This design was run with a modified .lib file in place of the original IHP SG13G2 PDK's. Gate delays, capacitances and power were changed (see the excerpt below), so these are not the results of the original IHP SG13G2. The PDK's .lef, .gds and wire RC files are unchanged.

[src/rtl/keypad_pkg.sv]
// Shared types and constant tables for the 4x4 keypad scanner.
package keypad_pkg;

  typedef enum logic [1:0] {
    SCAN       = 2'd0,
    PRESS_DB   = 2'd1,
    HELD       = 2'd2,
    RELEASE_DB = 2'd3
  } scan_state_t;

  // Hex code for each (row, column) position of the keypad.
  localparam logic [3:0] KEYMAP [4][4] = '{
    '{4'h1, 4'h2, 4'h3, 4'hA},
    '{4'h4, 4'h5, 4'h6, 4'hB},
    '{4'h7, 4'h8, 4'h9, 4'hC},
    '{4'hE, 4'h0, 4'hF, 4'hD}
  };

  // One-cold active-low strobe pattern for each row index.
  localparam logic [3:0] ROW_STROBE [4] = '{4'b1110, 4'b1101, 4'b1011, 4'b0111};

  // Index of the lowest active-low column; only meaningful when some column is low.
  function automatic logic [1:0] lowest_low(input logic [3:0] c);
    logic [1:0] idx;
    logic       found;
    idx   = 2'd0;
    found = 1'b0;
    for (int unsigned i = 0; i < 4; i++) begin
      if (!c[i] && !found) begin
        idx   = 2'(i);
        found = 1'b1;
      end
    end
    return idx;
  endfunction

endpackage

[src/rtl/keypad_scanner_sync.sv]
// Two-flop synchronizer for the raw keypad column pins.
// Resets to all-ones, the idle (pulled-up, no key) column level.
module keypad_scanner_sync #(
  parameter int unsigned W = 4
) (
  input  logic         clk,
  input  logic         reset,
  input  logic [W-1:0] d,
  output logic [W-1:0] q
);

  logic [W-1:0] meta;

  // Two-stage capture of the asynchronous column inputs.
  always_ff @(posedge clk or negedge reset) begin
    if (!reset) begin
      meta <= '1;
      q    <= '1;
    end else begin
      meta <= d;
      q    <= meta;
    end
  end

endmodule

[src/rtl/keypad_scanner.sv]
// 4x4 matrix keypad scanner: one-cold row strobing, synchronized column
// sampling, press/release debounce and one key code per accepted press.
// Optional build macro KEYPAD_REPEAT_EN: auto-repeat key_valid while held.
module keypad_scanner
  import keypad_pkg::*;
#(
  parameter int unsigned SCAN_CYCLES     = 16,
  parameter int unsigned DEBOUNCE_CYCLES = 50000,
  parameter int unsigned REPEAT_CYCLES   = 2000000
) (
  input  logic       clk,
  input  logic       reset,
  input  logic [3:0] cols,
  output logic [3:0] rows,
  output logic [3:0] key_code,
  output logic       key_valid,
  output logic       key_held
);

  localparam int unsigned CNT_MAX = (DEBOUNCE_CYCLES > REPEAT_CYCLES) ? DEBOUNCE_CYCLES : REPEAT_CYCLES;
  localparam int unsigned CNT_W   = $clog2(CNT_MAX + 1);
  localparam int unsigned DWELL_W = $clog2(SCAN_CYCLES);

  localparam logic [CNT_W-1:0]   DB_LAST    = CNT_W'(DEBOUNCE_CYCLES - 1);
  localparam logic [CNT_W-1:0]   CNT_ONE    = CNT_W'(1);
  localparam logic [DWELL_W-1:0] DWELL_LAST = DWELL_W'(SCAN_CYCLES - 1);
  localparam logic [DWELL_W-1:0] DWELL_ONE  = DWELL_W'(1);

  scan_state_t        state_q, state_d;
  logic [1:0]         row_q, row_d;
  logic [1:0]         col_q, col_d;
  logic [DWELL_W-1:0] dwell_q, dwell_d;
  logic [CNT_W-1:0]   cnt_q, cnt_d;
  logic [3:0]         code_d;
  logic               valid_d;
  logic [3:0]         col_sync;
`ifdef KEYPAD_REPEAT_EN
  localparam logic [CNT_W-1:0] REP_LAST = CNT_W'(REPEAT_CYCLES - 1);
  logic [CNT_W-1:0]   rep_q, rep_d;
`endif

  keypad_scanner_sync #(.W(4)) u_sync (
    .clk   (clk),
    .reset (reset),
    .d     (cols),
    .q     (col_sync)
  );

  // State, scan position, counters and registered key outputs.
  always_ff @(posedge clk or negedge reset) begin
    if (!reset) begin
      state_q   <= SCAN;
      row_q     <= '0;
      col_q     <= '0;
      dwell_q   <= '0;
      cnt_q     <= '0;
      key_code  <= '0;
      key_valid <= 1'b0;
`ifdef KEYPAD_REPEAT_EN
      rep_q     <= '0;
`endif
    end else begin
      state_q   <= state_d;
      row_q     <= row_d;
      col_q     <= col_d;
      dwell_q   <= dwell_d;
      cnt_q     <= cnt_d;
      key_code  <= code_d;
      key_valid <= valid_d;
`ifdef KEYPAD_REPEAT_EN
      rep_q     <= rep_d;
`endif
    end
  end

  // Next-state logic: scan, debounce press, hold, debounce release.
  always_comb begin
    state_d = state_q;
    row_d   = row_q;
    col_d   = col_q;
    dwell_d = dwell_q;
    cnt_d   = cnt_q;
    code_d  = key_code;
    valid_d = 1'b0;
`ifdef KEYPAD_REPEAT_EN
    rep_d   = rep_q;
`endif
    case (state_q)
      SCAN: begin
        if (dwell_q == DWELL_LAST) begin
          dwell_d = '0;
          if (col_sync != '1) begin
            state_d = PRESS_DB;
            col_d   = lowest_low(col_sync);
            cnt_d   = '0;
          end else begin
            row_d = row_q + 2'd1;
          end
        end else begin
          dwell_d = dwell_q + DWELL_ONE;
        end
      end
      PRESS_DB: begin
        if (!col_sync[col_q]) begin
          if (cnt_q == DB_LAST) begin
            state_d = HELD;
            code_d  = KEYMAP[row_q][col_q];
            valid_d = 1'b1;
            cnt_d   = '0;
`ifdef KEYPAD_REPEAT_EN
            rep_d   = '0;
`endif
          end else begin
            cnt_d = cnt_q + CNT_ONE;
          end
        end else begin
          state_d = SCAN;
          cnt_d   = '0;
          row_d   = row_q + 2'd1;
        end
      end
      HELD: begin
        if (col_sync[col_q]) begin
          state_d = RELEASE_DB;
          cnt_d   = '0;
        end else begin
`ifdef KEYPAD_REPEAT_EN
          if (rep_q == REP_LAST) begin
            valid_d = 1'b1;
            rep_d   = '0;
          end else begin
            rep_d = rep_q + CNT_ONE;
          end
`endif
        end
      end
      RELEASE_DB: begin
        if (col_sync[col_q]) begin
          if (cnt_q == DB_LAST) begin
            state_d = SCAN;
            cnt_d   = '0;
            dwell_d = '0;
            row_d   = row_q + 2'd1;
          end else begin
            cnt_d = cnt_q + CNT_ONE;
          end
        end else begin
          // Bounce back to HELD keeps the repeat phase running.
          state_d = HELD;
          cnt_d   = '0;
        end
      end
      default: state_d = SCAN;
    endcase
  end

  // Row strobes and held flag follow the registered state directly.
  always_comb begin
    rows     = ROW_STROBE[row_q];
    key_held = (state_q == HELD) || (state_q == RELEASE_DB);
  end

endmodule

[config.mk]
export PLATFORM = ihp-sg13g2
export DESIGN_NAME = keypad_scanner
export DESIGN_NICKNAME = d
export VERILOG_FILES = /design/src/rtl/keypad_pkg.sv /design/src/rtl/keypad_scanner_sync.sv /design/src/rtl/keypad_scanner.sv
export SDC_FILE = /design/constraint.sdc
export NUM_CORES = 1
export LEC_CHECK = 0
export BUFFER_PORTS_ARGS = -buffer_cell sg13g2_buf_2
export CORE_MARGIN = 24
export CORE_UTILIZATION = 45
export CTS_CLUSTER_DIAMETER = 50
export DETAILED_ROUTE_END_ITERATION = 6
export GPL_TIMING_DRIVEN = 0
export LIB_FILES = /design/modified/sg13g2_stdcell_typ_1p20V_25C.lib
export PLACE_DENSITY = 0.6
export SYNTH_ARGS = -nofsm -noshare
export SYNTH_HDL_FRONTEND = slang
export SYNTH_HIERARCHICAL = 1
export SYNTH_SLANG_ARGS = --single-unit
[constraint.sdc]
create_clock -name clk -period 1.75 [get_ports clk]
set_clock_uncertainty 0.2 [all_clocks]
set_input_delay 0.2625 -clock clk [delete_from_list [all_inputs] [get_ports clk]]
set_output_delay 0.2625 -clock clk [all_outputs]
set_load 0.005 [all_outputs]
[ihp-sg13g2_excerpts/config.mk]
# Some lines of ihp-sg13g2/config.mk
# The design's config.mk overrides what is set with ?=.
export DONT_USE_CELLS += \
sg13g2_lgcp_1 \
sg13g2_sighold \
sg13g2_slgcp_1 \
sg13g2_dfrbp_2
export MIN_ROUTING_LAYER    ?= Metal2
export MAX_ROUTING_LAYER    ?= Metal5
[ihp-sg13g2_excerpts/tech.lef]
# Some lines of ihp-sg13g2/lef/sg13g2_tech.lef
LAYER Metal2
  TYPE ROUTING ;
  DIRECTION VERTICAL ;
  PITCH 0.48 ;
  WIDTH 0.20 ;
END Metal2
LAYER Metal3
  TYPE ROUTING ;
  DIRECTION HORIZONTAL ;
  PITCH 0.42 ;
  WIDTH 0.20 ;
END Metal3
LAYER Metal4
  TYPE ROUTING ;
  DIRECTION VERTICAL ;
  PITCH 0.48 ;
  WIDTH 0.20 ;
END Metal4
LAYER Metal5
  TYPE ROUTING ;
  DIRECTION HORIZONTAL ;
  PITCH 0.42 ;
  WIDTH 0.20 ;
END Metal5
# Some lines of ihp-sg13g2/lef/sg13g2_stdcell.lef
SITE CoreSite
  CLASS CORE ;
  SIZE 0.48 BY 3.78 ;
END CoreSite
[ihp-sg13g2_excerpts/setRC.tcl]
# Some lines of ihp-sg13g2/setRC.tcl
# kohm/um and pF/um, for estimates until the routed wires are extracted.
set_layer_rc -layer Metal2 -resistance 2.53519E-03 -capacitance 1.69121E-04
set_layer_rc -layer Metal3 -resistance 1.54329E-03 -capacitance 1.82832E-04
set_layer_rc -layer Metal4 -resistance 6.31424E-04 -capacitance 1.66454E-04
set_layer_rc -layer Metal5 -resistance 6.84051E-04 -capacitance 8.57431E-05
set_wire_rc -signal -resistance 2.07259E-03 -capacitance 1.73072E-04
set_wire_rc -clock -resistance 2.48603E-03 -capacitance 1.44812E-04
[ihp-sg13g2_excerpts/modified/cells.lib]
/* Modified .lib (not the original IHP SG13G2 values) */
/* An excerpt, not the whole library; the values are the modified ones that the flow read. Cells:
   for some kinds of gate, the type with the most total area after synthesis (run 1). It also covers
   part of the worst setup path after layout (run 1). Some of that path's arcs have their delay
   table, with only the index points near the path's slews and loads. Where several tables fit an
   arc's edges, the slowest sets its delay; tables that set no delay on this path are left out. The
   other tables are samples, cut to their first index points. Everything else is left out. */
/* /design/modified/sg13g2_stdcell_typ_1p20V_25C.lib (modified) */
library (sg13g2_stdcell_typ_1p20V_25C) {
  delay_model : table_lookup;
  capacitive_load_unit (1,pf);
  leakage_power_unit : "1pW";
  time_unit : "1ns";
  voltage_unit : "1V";
  nom_voltage : 1.2;
  power_lut_template (POWER_7x7ds1) {
    variable_1 : input_transition_time;
    variable_2 : total_output_net_capacitance;
  }
  lu_table_template (TIMING_DELAY_7x7ds1) {
    variable_1 : input_net_transition;
    variable_2 : total_output_net_capacitance;
  }
  power_lut_template (passive_POWER_7x1ds1) {
    variable_1 : input_transition_time;
  }
  cell (sg13g2_a21oi_1) {
    area : 9.072;
    cell_leakage_power : 84.713;
    pin (Y) {
      direction : "output";
      function : "!((A1*A2)+B1)";
      timing () {
        related_pin : "A2";
        timing_sense : negative_unate;
        timing_type : combinational;
        cell_rise (TIMING_DELAY_7x7ds1) {
          index_1 ("0.0186, 0.0966, 0.174");
          index_2 ("0.001, 0.0234, 0.039");
          values ( \
            "0.0697808, 0.236793, 0.351533", \
            "0.105568, 0.278939, 0.393859", \
            "0.127173, 0.314295, 0.43032" \
          );
        }
      }
      internal_power () {
        related_pin : "B1";
        rise_power (POWER_7x7ds1) {
          index_1 ("0.0186, 0.0966");
          index_2 ("0.001, 0.0234, 0.039");
          values ( \
            "0.00163154, 0.00195706, 0.00192703", \
            "0.00158829, 0.00177601, 0.00181095" \
          );
        }
      }
    }
    pin (A1) {
      direction : "input";
      capacitance : 0.00241114;
    }
    pin (A2) {
      direction : "input";
      capacitance : 0.00243959;
    }
    pin (B1) {
      direction : "input";
      capacitance : 0.00230263;
    }
  }
  cell (sg13g2_a21oi_2) {
    area : 14.5152;
    pin (Y) {
      direction : "output";
      function : "!((A1*A2)+B1)";
      timing () {
        related_pin : "B1";
        timing_sense : negative_unate;
        timing_type : combinational;
        when : "(A1 * !A2)";
        cell_fall (TIMING_DELAY_7x7ds1) {
          index_1 ("0.0186, 0.0966");
          index_2 ("0.001, 0.0468");
          values ( \
            "0.0254516, 0.0938654", \
            "0.0501172, 0.152385" \
          );
        }
      }
    }
    pin (A1) {
      direction : "input";
      capacitance : 0.00465043;
    }
    pin (A2) {
      direction : "input";
      capacitance : 0.00486422;
    }
    pin (B1) {
      direction : "input";
      capacitance : 0.00451209;
    }
  }
  cell (sg13g2_and4_1) {
    area : 14.5152;
    cell_leakage_power : 138.237;
    pin (X) {
      direction : "output";
      function : "(A*B*C*D)";
      timing () {
        related_pin : "A";
        timing_sense : positive_unate;
        timing_type : combinational;
        cell_rise (TIMING_DELAY_7x7ds1) {
          index_1 ("0.0186, 0.0966");
          index_2 ("0.001, 0.0234");
          values ( \
            "0.0921642, 0.159286", \
            "0.116527, 0.184205" \
          );
        }
      }
    }
    pin (A) {
      direction : "input";
      capacitance : 0.00213279;
    }
    pin (B) {
      direction : "input";
      capacitance : 0.00224621;
    }
    pin (C) {
      direction : "input";
      capacitance : 0.00224207;
    }
    pin (D) {
      direction : "input";
      capacitance : 0.00224924;
    }
  }
  cell (sg13g2_buf_2) {
    area : 9.072;
    cell_leakage_power : 177.914;
    pin (X) {
      direction : "output";
      function : "A";
      timing () {
        related_pin : "A";
        timing_sense : positive_unate;
        timing_type : combinational;
        cell_fall (TIMING_DELAY_7x7ds1) {
          index_1 ("0.0186, 0.0966");
          index_2 ("0.001, 0.0468");
          values ( \
            "0.053722, 0.10786", \
            "0.0856493, 0.140931" \
          );
        }
      }
    }
    pin (A) {
      direction : "input";
      capacitance : 0.00243591;
    }
  }
  cell (sg13g2_dfrbpq_1) {
    area : 48.9888;
    cell_leakage_power : 367.572;
    pin (Q) {
      direction : "output";
      function : "IQ";
      timing () {
        related_pin : "CLK";
        timing_sense : non_unate;
        timing_type : rising_edge;
        cell_rise (TIMING_DELAY_7x7ds1) {
          index_1 ("0.0186, 0.0966");
          index_2 ("0.001, 0.0234");
          values ( \
            "0.126613, 0.17946", \
            "0.157045, 0.210359" \
          );
        }
      }
    }
    pin (CLK) {
      direction : "input";
      capacitance : 0.0025758;
      internal_power () {
        rise_power (passive_POWER_7x1ds1) {
          index_1 ("0.0186, 0.0966");
          values ( \
            "0.0114887, 0.0110869" \
          );
        }
      }
    }
    pin (D) {
      direction : "input";
      capacitance : 0.00132025;
    }
    pin (RESET_B) {
      direction : "input";
      capacitance : 0.00473059;
    }
    ff (IQ,IQN) {
      clear : "RESET_B'";
      clocked_on : "CLK";
      next_state : "D";
    }
  }
  cell (sg13g2_inv_4) {
    area : 10.8864;
    cell_leakage_power : 173.804;
    pin (Y) {
      direction : "output";
      function : "!(A)";
      timing () {
        related_pin : "A";
        timing_sense : negative_unate;
        timing_type : combinational;
        cell_rise (TIMING_DELAY_7x7ds1) {
          index_1 ("0.0186, 0.0966, 0.174");
          index_2 ("0.001, 0.0936, 0.156");
          values ( \
            "0.0223914, 0.113109, 0.171273", \
            "0.0416284, 0.169944, 0.230359", \
            "0.050881, 0.214856, 0.282532" \
          );
        }
      }
    }
    pin (A) {
      direction : "input";
      capacitance : 0.0081914;
    }
  }
  cell (sg13g2_mux2_1) {
    area : 18.144;
    cell_leakage_power : 130.56;
    pin (X) {
      direction : "output";
      function : "(!S*A0)+(S*A1)";
      timing () {
        related_pin : "A0";
        timing_sense : positive_unate;
        timing_type : combinational;
        cell_rise (TIMING_DELAY_7x7ds1) {
          index_1 ("0.0186, 0.0966, 0.174");
          index_2 ("0.001, 0.0234");
          values ( \
            "0.0894269, 0.169364", \
            "0.129626, 0.209939", \
            "0.156981, 0.238305" \
          );
        }
      }
    }
    pin (A0) {
      direction : "input";
      capacitance : 0.00244688;
    }
    pin (A1) {
      direction : "input";
      capacitance : 0.00253846;
    }
    pin (S) {
      direction : "input";
      capacitance : 0.00444427;
    }
  }
  cell (sg13g2_nand2_1) {
    area : 7.2576;
    cell_leakage_power : 43.0602;
    pin (Y) {
      direction : "output";
      function : "!(A*B)";
      timing () {
        related_pin : "A";
        timing_sense : negative_unate;
        timing_type : combinational;
        cell_rise (TIMING_DELAY_7x7ds1) {
          index_1 ("0.0186, 0.0966, 0.174");
          index_2 ("0.001, 0.0234");
          values ( \
            "0.0265801, 0.101627", \
            "0.0511356, 0.15153", \
            "0.0633898, 0.19107" \
          );
        }
      }
    }
    pin (A) {
      direction : "input";
      capacitance : 0.0023376;
    }
    pin (B) {
      direction : "input";
      capacitance : 0.00241228;
    }
  }
  cell (sg13g2_nor3_1) {
    area : 9.072;
    cell_leakage_power : 50.3946;
    pin (Y) {
      direction : "output";
      function : "!(A+B+C)";
      timing () {
        related_pin : "A";
        timing_sense : negative_unate;
        timing_type : combinational;
        cell_rise (TIMING_DELAY_7x7ds1) {
          index_1 ("0.0186, 0.0966");
          index_2 ("0.001, 0.0234");
          values ( \
            "0.115918, 0.416159", \
            "0.154533, 0.457506" \
          );
        }
      }
    }
    pin (A) {
      direction : "input";
      capacitance : 0.00255933;
    }
    pin (B) {
      direction : "input";
      capacitance : 0.00256892;
    }
    pin (C) {
      direction : "input";
      capacitance : 0.00246395;
    }
  }
  cell (sg13g2_o21ai_1) {
    area : 9.072;
    cell_leakage_power : 58.2544;
    pin (Y) {
      direction : "output";
      function : "!((A1+A2)*B1)";
      timing () {
        related_pin : "A1";
        timing_sense : negative_unate;
        timing_type : combinational;
        cell_rise (TIMING_DELAY_7x7ds1) {
          index_1 ("0.0186, 0.0966, 0.174");
          index_2 ("0.001, 0.0234");
          values ( \
            "0.0568153, 0.190083", \
            "0.0810461, 0.217627", \
            "0.0968014, 0.2412" \
          );
        }
      }
      internal_power () {
        related_pin : "B1";
        rise_power (POWER_7x7ds1) {
          index_1 ("0.0186, 0.0966");
          index_2 ("0.001, 0.0234");
          values ( \
            "0.00188149, 0.00245205", \
            "0.0017111, 0.00218983" \
          );
        }
      }
    }
    pin (A1) {
      direction : "input";
      capacitance : 0.00340527;
    }
    pin (A2) {
      direction : "input";
      capacitance : 0.00337401;
    }
    pin (B1) {
      direction : "input";
      capacitance : 0.00324173;
    }
  }
  cell (sg13g2_or2_1) {
    area : 9.072;
    pin (X) {
      direction : "output";
      function : "(A+B)";
      timing () {
        related_pin : "A";
        timing_sense : positive_unate;
        timing_type : combinational;
        cell_rise (TIMING_DELAY_7x7ds1) {
          index_1 ("0.0186, 0.0966, 0.174");
          index_2 ("0.001, 0.0234");
          values ( \
            "0.054112, 0.117447", \
            "0.0897892, 0.153627", \
            "0.112797, 0.177469" \
          );
        }
      }
    }
    pin (A) {
      direction : "input";
      capacitance : 0.00254281;
    }
    pin (B) {
      direction : "input";
      capacitance : 0.00236603;
    }
  }
  cell (sg13g2_or3_1) {
    area : 12.7008;
    cell_leakage_power : 123.142;
    pin (X) {
      direction : "output";
      function : "(A+B+C)";
    }
    pin (A) {
      direction : "input";
      capacitance : 0.00267206;
    }
    pin (B) {
      direction : "input";
      capacitance : 0.00260346;
    }
    pin (C) {
      direction : "input";
      capacitance : 0.00247517;
    }
  }
  cell (sg13g2_xnor2_1) {
    area : 14.5152;
    cell_leakage_power : 171.395;
    pin (Y) {
      direction : "output";
      function : "!(A^B)";
      timing () {
        related_pin : "A";
        timing_sense : non_unate;
        timing_type : combinational;
        cell_rise (TIMING_DELAY_7x7ds1) {
          index_1 ("0.0186, 0.0966, 0.174");
          index_2 ("0.001, 0.0234");
          values ( \
            "0.069083, 0.236747", \
            "0.104061, 0.2776", \
            "0.12579, 0.312886" \
          );
        }
      }
    }
    pin (A) {
      direction : "input";
      capacitance : 0.00432878;
    }
    pin (B) {
      direction : "input";
      capacitance : 0.003918;
    }
  }
}
Results with the modified .lib:
Word level (Yosys, flattened, before mapping)
Cells that the tools add are included.
{"block": "totals", "register_bits": 44, "out_inout_bits": 10, "wordCells": 106}
{"block": "classes", "addsub": 3, "order_cmp": 3, "eq_ne": 15, "muxes": 54, "bitwise_logic": 3, "n_reduce_logical": 19}
{"cell": "$mux W21", "count": 6}
{"cell": "$pmux W21 S4", "count": 1}
{"cell": "$bmux W16 S2", "count": 1}
{"cell": "$mux W16", "count": 2}
{"cell": "$mux W2", "count": 14}
{"cell": "$mux W4", "count": 7}
{"cell": "$add A21 B1 Y21 const B", "count": 1}
{"cell": "$eq A21 B16 Y1 const B", "count": 1}
{"cell": "$mux W1", "count": 17}
{"cell": "$bmux W4 S2", "count": 2}
{"cell": "$ne A2 B2 Y1 const B", "count": 7}
{"cell": "$reduce_and A3 Y1", "count": 4}
{"cell": "$pmux W2 S4", "count": 1}
{"cell": "$pmux W4 S2", "count": 1}
{"cell": "$ge A3 B3 Y1 const B", "count": 2}
{"cell": "$logic_not A1 Y1", "count": 6}
{"cell": "$ne A3 B3 Y1 const B", "count": 2}
{"cell": "$not A2 Y3", "count": 2}
{"cell": "$pmux W2 S3", "count": 1}
{"cell": "$reduce_and A6 Y1", "count": 1}
{"cell": "$reduce_and A5 Y1", "count": 1}
{"cell": "$add A4 B1 Y4 const B", "count": 1}
{"cell": "$eq A2 B2 Y1 const B", "count": 2}
{"cell": "$eq A4 B4 Y1 const B", "count": 1}
{"cell": "other kinds (11)", "count": 13}

Depth between registers and ports, before layout
Gate-level depths: netlist (run 1).
{"block": "logic_depth", "word_depth": 19, "mapped_depth": 9, "ltp_nobuf": 6}

By module
Netlist (run 1), hierarchy kept.
{"mod": "keypad_scanner", "instances": 1, "cells_each": 242, "area_each_um2": 3873.6}
{"mod": "keypad_scanner_sync", "instances": 1, "cells_each": 16, "area_each_um2": 479.0}

Worst setup path before layout (run 1)
OpenSTA, ideal clock, no wires.
{"block": "synth_path", "path_kind": "register -> register", "startpoint": "reg cnt_q[7]", "endpoint": "reg key_code[0]", "setup_time_ps": 96, "t_arrival_ps": 1200, "required_time_ps": 1454, "path_slack_ps": 254, "stages_incl_launch_ff": 6, "path_buffers": 0, "period_less_slack_ps": 1496, "cell_sequence": "dfrbpq_1 > nor4_2 > nand4_1 > nor3_2 > nand3_1 > mux2_1"}
{"block": "synth_between", "elab_chain_len": 2}
{"element": "start, declared", "line_no": "keypad_scanner.sv:33", "text": "logic [CNT_W-1:0] cnt_q, cnt_d;"}
{"element": "start signal, assigned", "line_no": "keypad_scanner.sv:67", "text": "cnt_q <= cnt_d;"}
{"element": "$eq A21 B16 Y1", "line_no": "keypad_scanner.sv:105", "text": "if (cnt_q == DB_LAST) begin"}
{"element": "$reduce_and A3 Y1 (no source line)"}
{"element": "end signal, assigned", "line_no": "keypad_scanner.sv:68", "text": "key_code <= code_d;"}
{"element": "end, declared", "line_no": "keypad_scanner.sv:15", "text": "output logic [3:0] key_code,"}
Every way passes these cells.
A chain may end at the register's enable or synchronous reset.

Worst setup path after layout (run 1)
{"block": "layout_path", "startpoint": "reg state_q[0]", "endpoint": "reg cnt_q[7]"}
{"block": "layout_between", "elab_chain_len": 3, "word_cells_on_any_way": 9}
{"element": "start, declared", "line_no": "keypad_scanner.sv:29", "text": "scan_state_t state_q, state_d;"}
{"element": "start signal, assigned", "line_no": "keypad_scanner.sv:63", "text": "state_q <= state_d;"}
{"element": "$eq A2 B2 Y1 / $logic_not A2 Y1 (equally long branches)", "line_no": "keypad_scanner.sv:88", "text": "case (state_q)"}
{"element": "$ne A2 B2 Y1 (no source line)"}
{"element": "$reduce_and A3 Y1 (no source line)"}
Several ways; a longest one is shown, not always the timed one.

Use of the excerpt's cells after synthesis (run 1)
{"lib_cell": "dfrbpq_1", "count": 44, "total_area_um2": 2155.5}
{"lib_cell": "o21ai_1", "count": 27, "total_area_um2": 244.9}
{"lib_cell": "a21oi_1", "count": 22, "total_area_um2": 199.6}
{"lib_cell": "nand2_1", "count": 20, "total_area_um2": 145.2}
{"lib_cell": "or3_1", "count": 11, "total_area_um2": 139.7}
{"lib_cell": "mux2_1", "count": 6, "total_area_um2": 108.9}
{"lib_cell": "nor3_1", "count": 10, "total_area_um2": 90.7}
{"lib_cell": "inv_4", "count": 8, "total_area_um2": 87.1}
{"lib_cell": "xnor2_1", "count": 6, "total_area_um2": 87.1}
{"lib_cell": "and4_1", "count": 5, "total_area_um2": 72.6}
{"lib_cell": "buf_2", "count": 5, "total_area_um2": 45.4}
{"lib_cell": "or2_1", "count": 3, "total_area_um2": 27.2}
{"lib_cell": "other types (22)", "count": 91, "total_area_um2": 948.8}
{"lib_cell": "all cells", "count": 258, "total_area_um2": 4352.6}

Worst setup path after layout (run 1), arc by arc
Extracted parasitics: loads include the wires, and delays are computed at the effective capacitance, not at the whole load.
{"block": "layout_path_start", "path_kind": "register -> register", "launch_clock_arrival_ns": 0.2018}
{"lib_cell": "dfrbpq_1", "pins": "CLK to Q", "edges": "rise to rise", "wire_delay_in_ns": 0.0000, "input_slew_ns": 0.0449, "load_cap_pF": 0.0056, "arc_delay_ns": 0.1478, "out_arrival_ns": 0.3495}
{"lib_cell": "buf_4", "pins": "A to X", "edges": "rise to rise", "wire_delay_in_ns": 0.0001, "input_slew_ns": 0.0273, "load_cap_pF": 0.0118, "arc_delay_ns": 0.0742, "out_arrival_ns": 0.4238}
{"lib_cell": "buf_2", "pins": "A to X", "edges": "rise to rise", "wire_delay_in_ns": 0.0001, "input_slew_ns": 0.0258, "load_cap_pF": 0.0306, "arc_delay_ns": 0.0919, "out_arrival_ns": 0.5159}
{"lib_cell": "or2_1", "pins": "A to X", "edges": "rise to rise", "wire_delay_in_ns": 0.0007, "input_slew_ns": 0.0629, "load_cap_pF": 0.0061, "arc_delay_ns": 0.0888, "out_arrival_ns": 0.6054}
{"lib_cell": "buf_2", "pins": "A to X", "edges": "rise to rise", "wire_delay_in_ns": 0.0001, "input_slew_ns": 0.0340, "load_cap_pF": 0.0063, "arc_delay_ns": 0.0630, "out_arrival_ns": 0.6684}
{"lib_cell": "buf_2", "pins": "A to X", "edges": "rise to rise", "wire_delay_in_ns": 0.0000, "input_slew_ns": 0.0222, "load_cap_pF": 0.0304, "arc_delay_ns": 0.0904, "out_arrival_ns": 0.7588}
{"lib_cell": "a21oi_2", "pins": "B1 to Y", "edges": "rise to fall", "wire_delay_in_ns": 0.0001, "input_slew_ns": 0.0626, "load_cap_pF": 0.0117, "arc_delay_ns": 0.0597, "out_arrival_ns": 0.8186}
{"lib_cell": "or3_1", "pins": "C to X", "edges": "fall to fall", "wire_delay_in_ns": 0.0001, "input_slew_ns": 0.0802, "load_cap_pF": 0.0046, "arc_delay_ns": 0.1416, "out_arrival_ns": 0.9603}
{"lib_cell": "buf_2", "pins": "A to X", "edges": "fall to fall", "wire_delay_in_ns": 0.0000, "input_slew_ns": 0.0370, "load_cap_pF": 0.0201, "arc_delay_ns": 0.0837, "out_arrival_ns": 1.0440}
{"lib_cell": "buf_4", "pins": "A to X", "edges": "fall to fall", "wire_delay_in_ns": 0.0003, "input_slew_ns": 0.0377, "load_cap_pF": 0.0459, "arc_delay_ns": 0.0902, "out_arrival_ns": 1.1345}
{"lib_cell": "buf_2", "pins": "A to X", "edges": "fall to fall", "wire_delay_in_ns": 0.0008, "input_slew_ns": 0.0430, "load_cap_pF": 0.0158, "arc_delay_ns": 0.0812, "out_arrival_ns": 1.2165}
{"lib_cell": "buf_4", "pins": "A to X", "edges": "fall to fall", "wire_delay_in_ns": 0.0002, "input_slew_ns": 0.0323, "load_cap_pF": 0.0370, "arc_delay_ns": 0.0824, "out_arrival_ns": 1.2990}
{"lib_cell": "or3_2", "pins": "B to X", "edges": "fall to fall", "wire_delay_in_ns": 0.0005, "input_slew_ns": 0.0368, "load_cap_pF": 0.0033, "arc_delay_ns": 0.1666, "out_arrival_ns": 1.4662}
{"lib_cell": "a21oi_1", "pins": "A2 to Y", "edges": "fall to rise", "wire_delay_in_ns": 0.0000, "input_slew_ns": 0.0411, "load_cap_pF": 0.0020, "arc_delay_ns": 0.0876, "out_arrival_ns": 1.5539}
{"block": "layout_capture", "t_arrival_ns": 1.5539, "required_time_ns": 1.6465, "path_slack_ns": 0.0926}

Results with the modified .lib:
==> metrics.md, run 1 <==
| Metric | Value |
|---|---|
| Die X | `146 µm` |
| CP Data Arrival Time | `1.55 ns` |
| Min cycle time layout | `1.66 ns` |
| Unrepaired setup endpoints after global routing | `false` |
| Final HPWL DP | `5540 µm` |
| Main combinational cell family by area after synthesis | `simple AND/OR/NAND/NOR gates` |
| Most used cell, CP | `buf_2` |
| Synth Cell Area | `4350 µm²` |
| Post-synthesis simple-gate area fraction | `0.245` |
| Port Buffers | `15` |
| GPL Wtd Cong | `0.479` |
| Placed cell area | `4620 µm²` |
| Num CTS Buffers | `9` |
| Hold path endpoint | `cnt_q[18]$_DFFE_PN0P_` |
| CP required | `1.65 ns` |
| DRC | `0` |
| Worst R2R Path Depth | `13` |
| Pwr/cell area | `571 nW/µm²` |
| TritonCTS clock tree | `done` |
| Largest net degree at the start of global routing | `9` |
| Max-fanout violation count | `0` |
| Worst-Margin Slew | `0.291 ns` |
| Drt total wl | `7530 µm` |
| Mapped Nets | `264` |
| Final worst-path cycle share | `0.947` |
| Mux share of post-synthesis cell area | `0.0338` |
| Post-synth top area share | `0.495` |
| Grt ovf | `0` |
| Reg area | `2160 µm²` |
| First-pass GRT wire length | `12400 µm` |
| Area growth, synth to finish | `16.3%` |
| Outcome | `finished clean` |
| Routed length per instance | `23.6 µm` |
| CP Launch Type | `flop` |
| Slowest cell delay on critical path | `0.17 ns` |
| Synth Instances | `258` |
| Diode count | `0` |
| Max Clock Freq | `603 MHz` |
| Initial antenna violation count | `0` |
| Number of global-route vias before repair | `2115` |
| CTS H-tree depth | `3` |
| Final #Nets | `323` |
| Post-synthesis sequential area ratio | `0.495` |
| Xor and xnor area share after synthesis | `0.0233` |
| Register bit count reported by yosys | `44` |
| R2r setup slk | `0.09 ns` |
| TritonRoute pass-1 iters | `4` |
| Hold Path Origin | `cnt_q[18]$_DFFE_PN0P_` |
| Compound-Gate Fraction of Synth Area | `0.136` |
| Layout cell share with drive strength beyond 1 | `0.219` |
| Initial drt markers | `89` |
| Final setup vio count | `0` |
| Core footprint | `9250 µm²` |
| Max_slew headroom | `0.884` |
| Design Area, Final | `5060 µm²` |
| Yosys top cell by area | `dfrbpq_1` |
| Leak | `273 nW` |
| Max Cap Viol | `0` |
| Multi-input logic area | `1970 µm²` |
| Tapcell count | `0` |
| Origin of the critical flop-to-flop path | `state_q[0]$_DFFE_PN0P_` |
| CP max FO | `8` |
| Synthesized area per cell | `16.9 µm²` |
| Metal2 WL | `3900 µm` |
| Syn. warnings | `4` |
| CTS Buffer Depth | `2` |
| Slew Limit Fails | `0` |
| Initial core utilization | `0.470` |
| Hold Crit Class | `flop to flop` |
| CP Cell Sequence | `buf_4 > buf_2 > or2_1 > buf_2 > buf_2 > a21oi_2 > or3_1 > buf_2 > buf_4 > buf_2 > buf_4 > or3_2 > a21oi_1` |
| Synth area leaders | `dfrbpq_1 50%, o21ai_1 5.6%, a21oi_1 4.6%` |
| Filler cell count | `509` |
| Worst setup EP type | `flop` |
| Io pins | `16` |
| CP max-delay cell | `or3_2` |
| Routed Antenna Nets | `0` |
| Peak VDD IR | `0.00489 V` |
| Clock Latency Late Sink | `0.20 ns` |
| Worst hold path depth | `2` |
| Vias | `2026` |
| Clk Tree Root Cell | `buf_4` |
| Crit Path Category | `flop to flop` |
| Metal3 WL | `3520 µm` |
| Clock slew seen by the registers of the worst setup and hold paths | `0.04 ns` |
| Clk sinks | `44` |
| Die Y | `146 µm` |
| Metal4 WL | `81 µm` |
| FP Rows | `25` |
| TNS Setup | `0 ns` |
| Reg2reg end | `cnt_q[7]$_DFFE_PN0P_` |
| Post-synthesis cell type count | `34` |
| Die Area | `21400 µm²` |
| Total GRT Usage | `0.0507` |
| Final Hold Violating Endpoints | `0` |
| Via density | `6.35` |
==> where the power goes <==
| part | internal [W] | total (W) | switching [W] |
|---|---|---|---|
| combinational | 0.000338 | 0.000731 | 0.000394 |
| sequential | 0.00160 | 0.00168 | 0.0000804 |
| clock | 0.000254 | 0.000482 | 0.000228 |
| total | 0.00219 | 0.00289 | 0.000702 |
==> flip-flops by register name (all words and copies together) (netlist names), 2 cells and up <==
| signal | cells |
|---|---|
| cnt_q | 21 |
| col_q | 2 |
| dwell_q | 4 |
| key_code | 4 |
| row_q | 2 |
| state_q | 2 |
| u_sync/meta | 4 |
| u_sync/q | 4 |
==> how the worst max path moves through the flow <==
stage | startpoint | cells past startpoint | endpoint
global route | state_q[0]$_DFFE_PN0P_ | 13 | cnt_q[6]$_DFFE_PN0P_
global placement | cnt_q[7]$_DFFE_PN0P_ | 5 | dwell_q[1]$_DFFE_PN0P_
detailed placement | state_q[1]$_DFFE_PN0P_ | 11 | cnt_q[11]$_DFFE_PN0P_
CTS | cnt_q[7]$_DFFE_PN0P_ | 5 | key_code[3]$_DFFE_PN0P_
floorplan | cnt_q[7]$_DFFE_PN0P_ | 5 | key_code[0]$_DFFE_PN0P_
finish | state_q[0]$_DFFE_PN0P_ | 13 | cnt_q[7]$_DFFE_PN0P_
==> cells by family after synthesis <==
logic type / after synthesis
xor+xnor: 7
buf+inv: 33
simple gates: 106
flops: 44
compound gates: 61
mux: 7
==> metrics by stage <==
stage,power (W),util,hold WS [ns],instances,setup WS (ns)
3_3_place_gp,0.00231,0.485,-0.0520,273,-0.0411
6_report,0.00289,0.547,0.0749,319,0.0926
5_1_grt,0.00305,0.547,0.0985,319,0.00211
2_1_floorplan,0.00212,-,-0.0523,258,0.254
4_1_cts,0.00288,0.542,0.0768,315,0.00327
3_5_place_dp,0.00236,0.499,-0.0518,291,-0.337
==> synthesized netlist by cell type, drive strengths merged <==
library cell,instances
mux4,1
buf,11
dfrbpq,44
nand3,10
and3,4
or3,13
xnor2,6
nand2,20
xor2,1
nor4,7
a221oi,1
nand3b,1
a22oi,4
inv,22
nor2b,1
and2,5
o21ai,27
and4,6
a21oi,22
mux2,6
a21o,7
nor3,11
nor2,12
nand2b,3
nand4,10
or2,3
==> final cells by class <==
type | count | area share
buffer | 11 | 0.0251
clock buffer | 13 | 0.0330
inverter | 22 | 0.0323
multi-input combinational | 181 | 0.390
sequential | 44 | 0.426
timing repair buffer | 48 | 0.0943
==> critical path, delay by kind of cell, from the launching register on <==
family | cells | cell delay [ns]
buffers and inverters | 8 | 0.64
AND/OR/NAND/NOR | 3 | 0.40
flip-flops | 1 | 0.15
AO/OA/AOI/OAI | 2 | 0.15
==> cells in the final DEF (no fill, tap or decap) <==
cell	count
nor2_1	11
nor3_1	6
nand3b_1	1
buf_1	17
a21oi_1	20
a21oi_2	2
xnor2_1	6
a221oi_1	1
nand4_1	10
nor2b_1	1
inv_1	14
and3_1	4
nand2_1	20
inv_4	8
mux4_1	1
and4_1	5
buf_2	32
xor2_1	1
a22oi_1	4
nor4_2	4
or3_2	2
o21ai_1	27
a21o_1	7
nor3_2	5
dlygate4sd3_1	8
nor2_2	1
nand3_1	10
mux2_1	6
and2_1	5
buf_4	14
or2_1	3
or3_1	11
nand2b_1	3
dfrbpq_1	44
and4_2	1
nor4_1	3
buf_8	1
==> per-layer routing <==
layer   global-route usage  vias to the layer above  share of wire
Metal3              0.0869                       24           0.47
Metal5                   0                        -         0.0028
Metal1                   -                     1076              -
Metal2               0.119                      924           0.52
Metal4                   0                        2          0.011
==> timing repair <==
item                                   CTS  global route
setup endpoints to repair               27            23
endpoints found under the hold margin    8             0
resized for setup                       15             3
pin swaps                                4             2
hold buffers                             8             0
setup buffers                            3             4
(Power assumes the default switching activity.)
==> inputs of run 2 (changes only) <==
- SYNTH_HIERARCHICAL: 1 -> unset
Results with the modified .lib:
==> metrics.md, run 2 <==
| Metric | Value |
|---|---|
| Commonest non-fill, non-tap cells in the layout | `44 x dfrbpq_1, 30 x buf_2, 29 x nand2_1, 25 x buf_1, 25 x o21ai_1 (was 44 x dfrbpq_1, 32 x buf_2, 27 x o21ai_1, 20 x nand2_1, 20 x a21oi_1)` |
| Yosys top cell by area | `dfrbpq_1 (unchanged)` |
| Total GRT Usage | `0.0520 (was 0.0507)` |
| Final setup vio count | `0 (unchanged)` |
| Int Pwr | `0.00232 W (was 0.00219 W)` |
| Max_slew headroom | `0.863 (was 0.884)` |
| Max Cap Viol | `0 (unchanged)` |
| First-pass GRT wire length | `12600 µm (was 12400 µm)` |
| Clk sinks | `44 (unchanged)` |
| Clk Tree Root Cell | `buf_4 (unchanged)` |
| Final HPWL DP | `5230 µm (was 5540 µm)` |
| Count leader, synth | `dfrbpq_1 (unchanged)` |
| Die Area | `21100 µm² (was 21400 µm²)` |
| Max Clock Freq | `611 MHz (was 603 MHz)` |
| Synth Instances | `260 (was 258)` |
| Initial drt markers | `93 (was 89)` |
| Port Buffers | `15 (unchanged)` |
| Register bit count reported by yosys | `44 (unchanged)` |
| Via density | `6.09 (was 6.35)` |
| Clock Power Share | `0.152 (was 0.167)` |
| Critical Path Start | `col_q[1]$_DFFE_PN0P_ (was state_q[0]$_DFFE_PN0P_)` |
| Worst setup EP type | `flop (unchanged)` |
| Synth Cell Area | `4250 µm² (was 4350 µm²)` |
| Clock slew seen by the registers of the worst setup and hold paths | `0.04 ns (about the same)` |
| Io pins | `16 (unchanged)` |
| CP required | `1.64 ns (was 1.65 ns)` |
| Die Y | `145 µm (was 146 µm)` |
| Synth area leaders | `dfrbpq_1 51%, o21ai_1 5.3%, nand2_1 5.0% (was dfrbpq_1 50%, o21ai_1 5.6%, a21oi_1 4.6%)` |
| CP max FO | `8 (unchanged)` |
| TNS Setup | `0 ns (unchanged)` |
| Most used cell, CP | `buf_8 (was buf_2)` |
| Max reg flops | `21 (unchanged)` |
| Hold slack | `0.0250 ns (was 0.0749 ns)` |
| CP Launch Type | `flop (unchanged)` |
| TritonCTS clock tree | `done (unchanged)` |
| Core footprint | `9160 µm² (was 9250 µm²)` |
| Worst setup path end | `cnt_q[5]$_DFFE_PN0P_ (was cnt_q[7]$_DFFE_PN0P_)` |
| CP max-delay cell | `mux4_1 (was or3_2)` |
| Initial antenna violation count | `0 (unchanged)` |
| Clock Latency Late Sink | `0.19 ns (was 0.20 ns)` |
| Origin of the critical flop-to-flop path | `col_q[1]$_DFFE_PN0P_ (was state_q[0]$_DFFE_PN0P_)` |
| Final worst-path cycle share | `0.936 (was 0.947)` |
| Pwr/cell area | `605 nW/µm² (was 571 nW/µm²)` |
| Worst R2R Path Depth | `11 (was 13)` |
| GPL Wtd Cong | `0.476 (was 0.479)` |
| Outcome | `finished clean (unchanged)` |
| Min cycle time layout | `1.64 ns (was 1.66 ns)` |
| Synthesized area per cell | `16.3 µm² (was 16.9 µm²)` |
| Leak | `269 nW (was 273 nW)` |
| TritonRoute pass-1 iters | `4 (unchanged)` |
| Largest net degree at the start of global routing | `9 (unchanged)` |
| Filler cell count | `495 (was 509)` |
| Hold Crit Class | `flop to flop (unchanged)` |
| Grt ovf | `0 (unchanged)` |
| Max-fanout violation count | `0 (unchanged)` |
| Final Hold Violating Endpoints | `0 (unchanged)` |
| Psw | `0.000750 W (was 0.000702 W)` |
| Mapped Nets | `266 (was 264)` |
| Crit Path Category | `flop to flop (unchanged)` |
| Placed Cells incl. Taps | `291 (unchanged)` |
| Commonest non-fill, non-tap cell in the layout | `dfrbpq_1 (unchanged)` |
| Slew Limit Fails | `0 (unchanged)` |
| Slowest cell delay on critical path | `0.27 ns (was 0.17 ns)` |
| Worst-Margin Slew | `0.344 ns (was 0.291 ns)` |
| Peak VDD IR | `0.00491 V (was 0.00489 V)` |
| Initial core utilization | `0.464 (was 0.470)` |
| Most flops, register | `cnt_q (unchanged)` |
| Routed Antenna Nets | `0 (unchanged)` |
| CP Cell Sequence | `buf_4 > buf_8 > mux4_1 > xnor2_1 > nor2_2 > buf_2 > buf_8 > buf_8 > buf_8 > nand4_1 > o21ai_1 (was buf_4 > buf_2 > or2_1 > buf_2 > buf_2 > a21oi_2 > or3_1 > buf_2 > buf_4 > buf_2 > buf_4 > or3_2 > a21oi_1)` |
| Drt total wl | `7670 µm (was 7530 µm)` |
| Post-synth top area share | `0.507 (was 0.495)` |
| Diode count | `0 (unchanged)` |
| Area growth, synth to finish | `19.5% (was 16.3%)` |
| CTS H-tree depth | `3 (unchanged)` |
| Vias | `2021 (was 2026)` |
| Reg2reg end | `cnt_q[5]$_DFFE_PN0P_ (was cnt_q[7]$_DFFE_PN0P_)` |
| Syn. warnings | `1 (was 4)` |
| Tapcell count | `0 (unchanged)` |
| Routed length per instance | `23.1 µm (was 23.6 µm)` |
| Number of global-route vias before repair | `2085 (was 2115)` |
| Final cell count without fillers | `332 (was 319)` |
| Sw frac | `0.244 (was 0.243)` |
| Combinational power share | `0.297 (was 0.253)` |
| Post-synthesis cell type count | `30 (was 34)` |
| FP Rows | `25 (unchanged)` |
| Die X | `145 µm (was 146 µm)` |
| CTS Buffer Depth | `2 (unchanged)` |
| Post-synthesis sequential area ratio | `0.507 (was 0.495)` |
| R2r setup slk | `0.11 ns (was 0.09 ns)` |
| Final #Nets | `336 (was 323)` |
| Commonest cells post-synth | `44 x dfrbpq_1, 29 x nand2_1, 25 x o21ai_1 (was 44 x dfrbpq_1, 27 x o21ai_1, 22 x a21oi_1)` |
| CP Data Arrival Time | `1.53 ns (was 1.55 ns)` |
| Num CTS Buffers | `9 (unchanged)` |
| DRC | `0 (unchanged)` |
| Power share of the sequential group | `0.551 (was 0.580)` |
| Top_reg_cell synth | `dfrbpq_1 (unchanged)` |
| Layout cell share with drive strength beyond 1 | `0.181 (was 0.219)` |
run 2: changes by cell type after synthesis, sizes merged, moves of 3 or more:
| cell | before | now |
|---|---|---|
| nand3 | 10 | 19 |
| and3 | 4 | 1 |
| nand2 | 20 | 29 |
| and4 | 6 | 1 |
| nor2 | 12 | 17 |
| a21oi | 22 | 17 |
| inv | 22 | 19 |
| nand4 | 10 | 17 |
| or3 | 13 | 3 |
| nor3 | 11 | 14 |
run 2: worst max-delay path: cells and delay by family (launching register included):
kind / cells / cell delay (ns)
buf+inv: 6 / 0.43
simple gates: 2 / 0.27
mux: 1 / 0.27
compound gates: 1 / 0.05
xor+xnor: 1 / 0.17
flops: 1 / 0.14
run 2: cell families after synthesis:
| kind of cell | after synthesis | share of synthesized area |
|---|---|---|
| xor gates and xnor gates | 6 | 0.0205 |
| DFF | 44 | 0.507 |
| buffers and inverters | 29 | 0.0530 |
| AOI/OAI and AO/OA | 53 | 0.121 |
| and+or+nand+nor | 122 | 0.267 |
| muxes | 6 | 0.0303 |
run 2: routing by layer:
metal,part of all wire,track usage,wire [µm]
Metal2,0.52,0.129,3970
Metal3,0.45,0.0840,3480
Metal4,0.029,0,221
Metal5,0,0,0
run 2: layout make-up:
cell class                      instances  area, µm²  area share
Sequential cell                        44       2160       0.425
Timing Repair Buffer                   59        626       0.123
Clock buffer                           13        167      0.0329
Buffer                                 10        122      0.0239
Inverter                               19        103      0.0204
Multi-Input combinational cell        187       1900       0.375
run 2: worst min-delay path by stage:
stage / start / to / slack (ns) / cells after the start
after floorplan: u_sync.meta[0]$_DFF_PN1_ / u_sync.q[0]$_DFF_PN1_ / -0.05 / 0
after global placement: u_sync.meta[1]$_DFF_PN1_ / u_sync.q[1]$_DFF_PN1_ / -0.05 / 0
after detailed placement: u_sync.meta[0]$_DFF_PN1_ / u_sync.q[0]$_DFF_PN1_ / -0.05 / 0
after CTS: cnt_q[0]$_DFFE_PN0P_ / cnt_q[0]$_DFFE_PN0P_ / 0.03 / 1
after global routing: cnt_q[0]$_DFFE_PN0P_ / cnt_q[0]$_DFFE_PN0P_ / 0.04 / 1
final: cnt_q[0]$_DFFE_PN0P_ / cnt_q[0]$_DFFE_PN0P_ / 0.03 / 1
run 2: power by group through the flow:
stage / registers [W] / clock network, W / logic, W
finish: 0.00169 / 0.000467 / 0.000911
global route: 0.00170 / 0.000530 / 0.00102
CTS: 0.00169 / 0.000486 / 0.000839
detailed placement: 0.00171 / 0 / 0.000711
global placement: 0.00171 / 0 / 0.000651
floorplan: 0.00169 / 0 / 0.000476
run 2: per-stage QoR:
stage,power [W],cell area [µm²],utilization,setup slack [ns]
2_1_floorplan,0.00217,4250,-,0.188
3_3_place_gp,0.00236,4380,0.478,-0.0744
3_5_place_dp,0.00242,4500,0.491,-0.569
4_1_cts,0.00301,4980,0.543,0.00454
5_1_grt,0.00325,5080,0.554,-0.00735
6_report,0.00307,5080,0.554,0.112
run 2: what timing repair did:
item / 4_1_cts / 5_1_grt
setup buffers: 17 / 6
endpoints found under the setup margin: 28 / 27
resized for setup: 13 / 13
endpoints found under the hold margin: 8 / 0
cloned: 0 / 0
pin swaps: 7 / 11
hold buffers: 8 / 0
==> inputs of run 3 (changes only) <==
- CORE_UTILIZATION: 45 -> 30
- PLACE_DENSITY: 0.6 -> 0.42
- clock period: 1.75 -> 1.54 ns (I/O delays scaled with it)
Results with the modified .lib:
==> metrics.md, run 3 (synthesis results as in run 2) <==
| Metric | Value |
|---|---|
| Outcome | `finished clean (unchanged)` |
| Layout cell share with drive strength beyond 1 | `0.240 (was 0.181)` |
| CTS Buffer Depth | `2 (unchanged)` |
| Area growth, synth to finish | `28.4% (was 19.5%)` |
| Worst-Margin Slew | `0.250 ns (was 0.344 ns)` |
| Vias | `2143 (was 2021)` |
| Commonest non-fill, non-tap cells in the layout | `43 x buf_1, 36 x dfrbpq_1, 32 x buf_2, 25 x o21ai_1, 23 x nand2_1 (was 44 x dfrbpq_1, 30 x buf_2, 29 x nand2_1, 25 x buf_1, 25 x o21ai_1)` |
| First-pass GRT wire length | `13900 µm (was 12600 µm)` |
| Initial antenna violation count | `0 (unchanged)` |
| Hold Path Origin | `cnt_q[0]$_DFFE_PN0P_ (unchanged)` |
| Critical Path Start | `col_q[1]$_DFFE_PN0P_ (unchanged)` |
| CP Launch Type | `flop (unchanged)` |
| Clock Power Share | `0.147 (was 0.152)` |
| Drt total wl | `8650 µm (was 7670 µm)` |
| CP required | `1.44 ns (was 1.64 ns)` |
| Routed Antenna Nets | `0 (unchanged)` |
| Commonest non-fill, non-tap cell in the layout | `buf_1 (was dfrbpq_1)` |
| Int Pwr | `0.00280 W (was 0.00232 W)` |
| Max Cap Viol | `0 (unchanged)` |
| GPL Wtd Cong | `0.473 (was 0.476)` |
| Peak VDD IR | `0.00546 V (was 0.00491 V)` |
| Most flops, register | `cnt_q (unchanged)` |
| Final Hold Violating Endpoints | `0 (unchanged)` |
| Delay-heaviest family, CP | `buffers and inverters (unchanged)` |
| Tapcell count | `0 (unchanged)` |
| Max-fanout violation count | `0 (unchanged)` |
| TNS Setup | `0 ns (unchanged)` |
| Sw frac | `0.246 (was 0.244)` |
| Final worst-path cycle share | `0.983 (was 0.936)` |
| Initial core utilization | `0.316 (was 0.464)` |
| Unrepaired setup endpoints after global routing | `true` |
| Max Clock Freq | `661 MHz (was 611 MHz)` |
| Io pins | `16 (unchanged)` |
| Final setup vio count | `0 (unchanged)` |
| Psw | `0.000914 W (was 0.000750 W)` |
| CP Data Arrival Time | `1.41 ns (was 1.53 ns)` |
| Final HPWL DP | `5770 µm (was 5230 µm)` |
| Hold Crit Class | `flop to flop (unchanged)` |
| Leak | `513 nW (was 269 nW)` |
| Via density | `6.05 (was 6.09)` |
| Max_slew headroom | `0.900 (was 0.863)` |
| Num CTS Buffers | `9 (unchanged)` |
| Largest net degree at the start of global routing | `9 (unchanged)` |
| Grt ovf | `0 (unchanged)` |
| CP Cell Sequence | `mux4_1 > buf_2 > xnor2_1 > nor2_2 > buf_2 > buf_8 > buf_1 > buf_8 > nand4_1 > nand3_1 (was buf_4 > buf_8 > mux4_1 > xnor2_1 > nor2_2 > buf_2 > buf_8 > buf_8 > buf_8 > nand4_1 > o21ai_1)` |
| FP Rows | `30 (was 25)` |
| Die Y | `167 µm (was 145 µm)` |
| Max reg flops | `21 (unchanged)` |
| Total GRT Usage | `0.0433 (was 0.0520)` |
| Power share of the sequential group | `0.522 (was 0.551)` |
| Buffers & Inverters on Critical Path | `5 (was 6)` |
| Origin of the critical flop-to-flop path | `col_q[1]$_DFFE_PN0P_ (unchanged)` |
| Diode count | `0 (unchanged)` |
| Min cycle time layout | `1.51 ns (was 1.64 ns)` |
| DRC | `0 (unchanged)` |
| Pwr/cell area | `680 nW/µm² (was 605 nW/µm²)` |
| Crit Path Category | `flop to flop (unchanged)` |
| Core footprint | `13400 µm² (was 9160 µm²)` |
| TritonRoute pass-1 iters | `4 (unchanged)` |
| Initial drt markers | `127 (was 93)` |
| CTS H-tree depth | `3 (unchanged)` |
| Clk Tree Root Cell | `buf_4 (unchanged)` |
| Worst setup EP type | `flop (unchanged)` |
| Clk sinks | `44 (unchanged)` |
| Clock slew seen by the registers of the worst setup and hold paths | `0.04 ns (about the same)` |
| Number of global-route vias before repair | `2118 (was 2085)` |
| Slew Limit Fails | `0 (unchanged)` |
| Die X | `167 µm (was 145 µm)` |
| Filler cell count | `832 (was 495)` |
| Slowest cell delay on critical path | `0.26 ns (was 0.27 ns)` |
| Die Area | `27900 µm² (was 21100 µm²)` |
| Power Total | `0.00371 W (was 0.00307 W)` |
| CP max FO | `4 (was 8)` |
| Routed length per instance | `24.4 µm (was 23.1 µm)` |
| CP max-delay cell | `mux4_1 (unchanged)` |
| Clock Latency Late Sink | `0.20 ns (was 0.19 ns)` |
| Port Buffers | `15 (unchanged)` |
| Final #Nets | `358 (was 336)` |
| TritonCTS clock tree | `done (unchanged)` |
| Combinational power share | `0.330 (was 0.297)` |
## run 3: cell count changes in the layout (fill, tap and decap cells not counted), moves of 4 or more
cell and change:
buf_1 +18, nand2_2 +6, nand2_1 -6, nor4_1 -4, dfrbpq_2 +8, nor4_2 +4, dfrbpq_1 -8
## run 3: worst paths after layout
check                                           end  slack (ns)  cells after the start
setup / recovery              cnt_q[15]$_DFFE_PN0P_        0.03                     10
hold / removal                 cnt_q[0]$_DFFE_PN0P_        0.04                      1
setup reg to reg              cnt_q[15]$_DFFE_PN0P_        0.03                     10
hold reg to reg                cnt_q[0]$_DFFE_PN0P_        0.04                      1
max in group asynchronous  u_sync.meta[2]$_DFF_PN1_        0.58                      4
min in group asynchronous      cnt_q[9]$_DFFE_PN0P_        0.13                      2
## run 3: area by class of cell
class / instances / area [µm²] / area share
multi-input combinational: 187 / 1990 / 0.364
timing repair buffer: 82 / 884 / 0.162
inverter: 19 / 103 / 0.0190
buffer: 9 / 143 / 0.0263
sequential: 44 / 2170 / 0.398
clock buffer: 13 / 167 / 0.0306
## run 3: power by group through the flow
stage / sequential [W] / combinational, W / clock [W]
after floorplan: 0.00192 / 0.000540 / 0
after global routing: 0.00196 / 0.00136 / 0.000618
after CTS: 0.00193 / 0.00115 / 0.000577
after global placement: 0.00195 / 0.000772 / 0
after detailed placement: 0.00194 / 0.000826 / 0
final: 0.00194 / 0.00123 / 0.000547
## run 3: through the flow
stage / hold slack [ns] / util / instance area, µm² / setup slack [ns] / instances
2_1_floorplan: -0.0523 / - / 4250 / 0.00440 / 260
3_3_place_gp: -0.0520 / 0.326 / 4380 / -0.353 / 275
3_5_place_dp: -0.0516 / 0.335 / 4500 / -0.833 / 291
4_1_cts: 0.0490 / 0.392 / 5270 / -0.0314 / 341
5_1_grt: 0.0543 / 0.406 / 5460 / -0.0952 / 354
6_report: 0.0361 / 0.406 / 5460 / 0.0262 / 354
## run 3: repair_timing
action                                  4_1_cts  5_1_grt
endpoints found under the hold margin         8        0
setup buffers                                31       16
hold buffers                                  8        0
pin swaps                                    24       16
endpoints found under the setup margin       33       32
resized for setup                            36       21
## run 3: routing by layer
layer / global-route usage / vias to the layer above / wire length, µm
Metal4: 0 / 0 / 144
Metal2: 0.105 / 963 / 4480
Metal3: 0.0722 / 34 / 4030
Metal5: 0 / - / 0
Metal1: - / 1146 / -
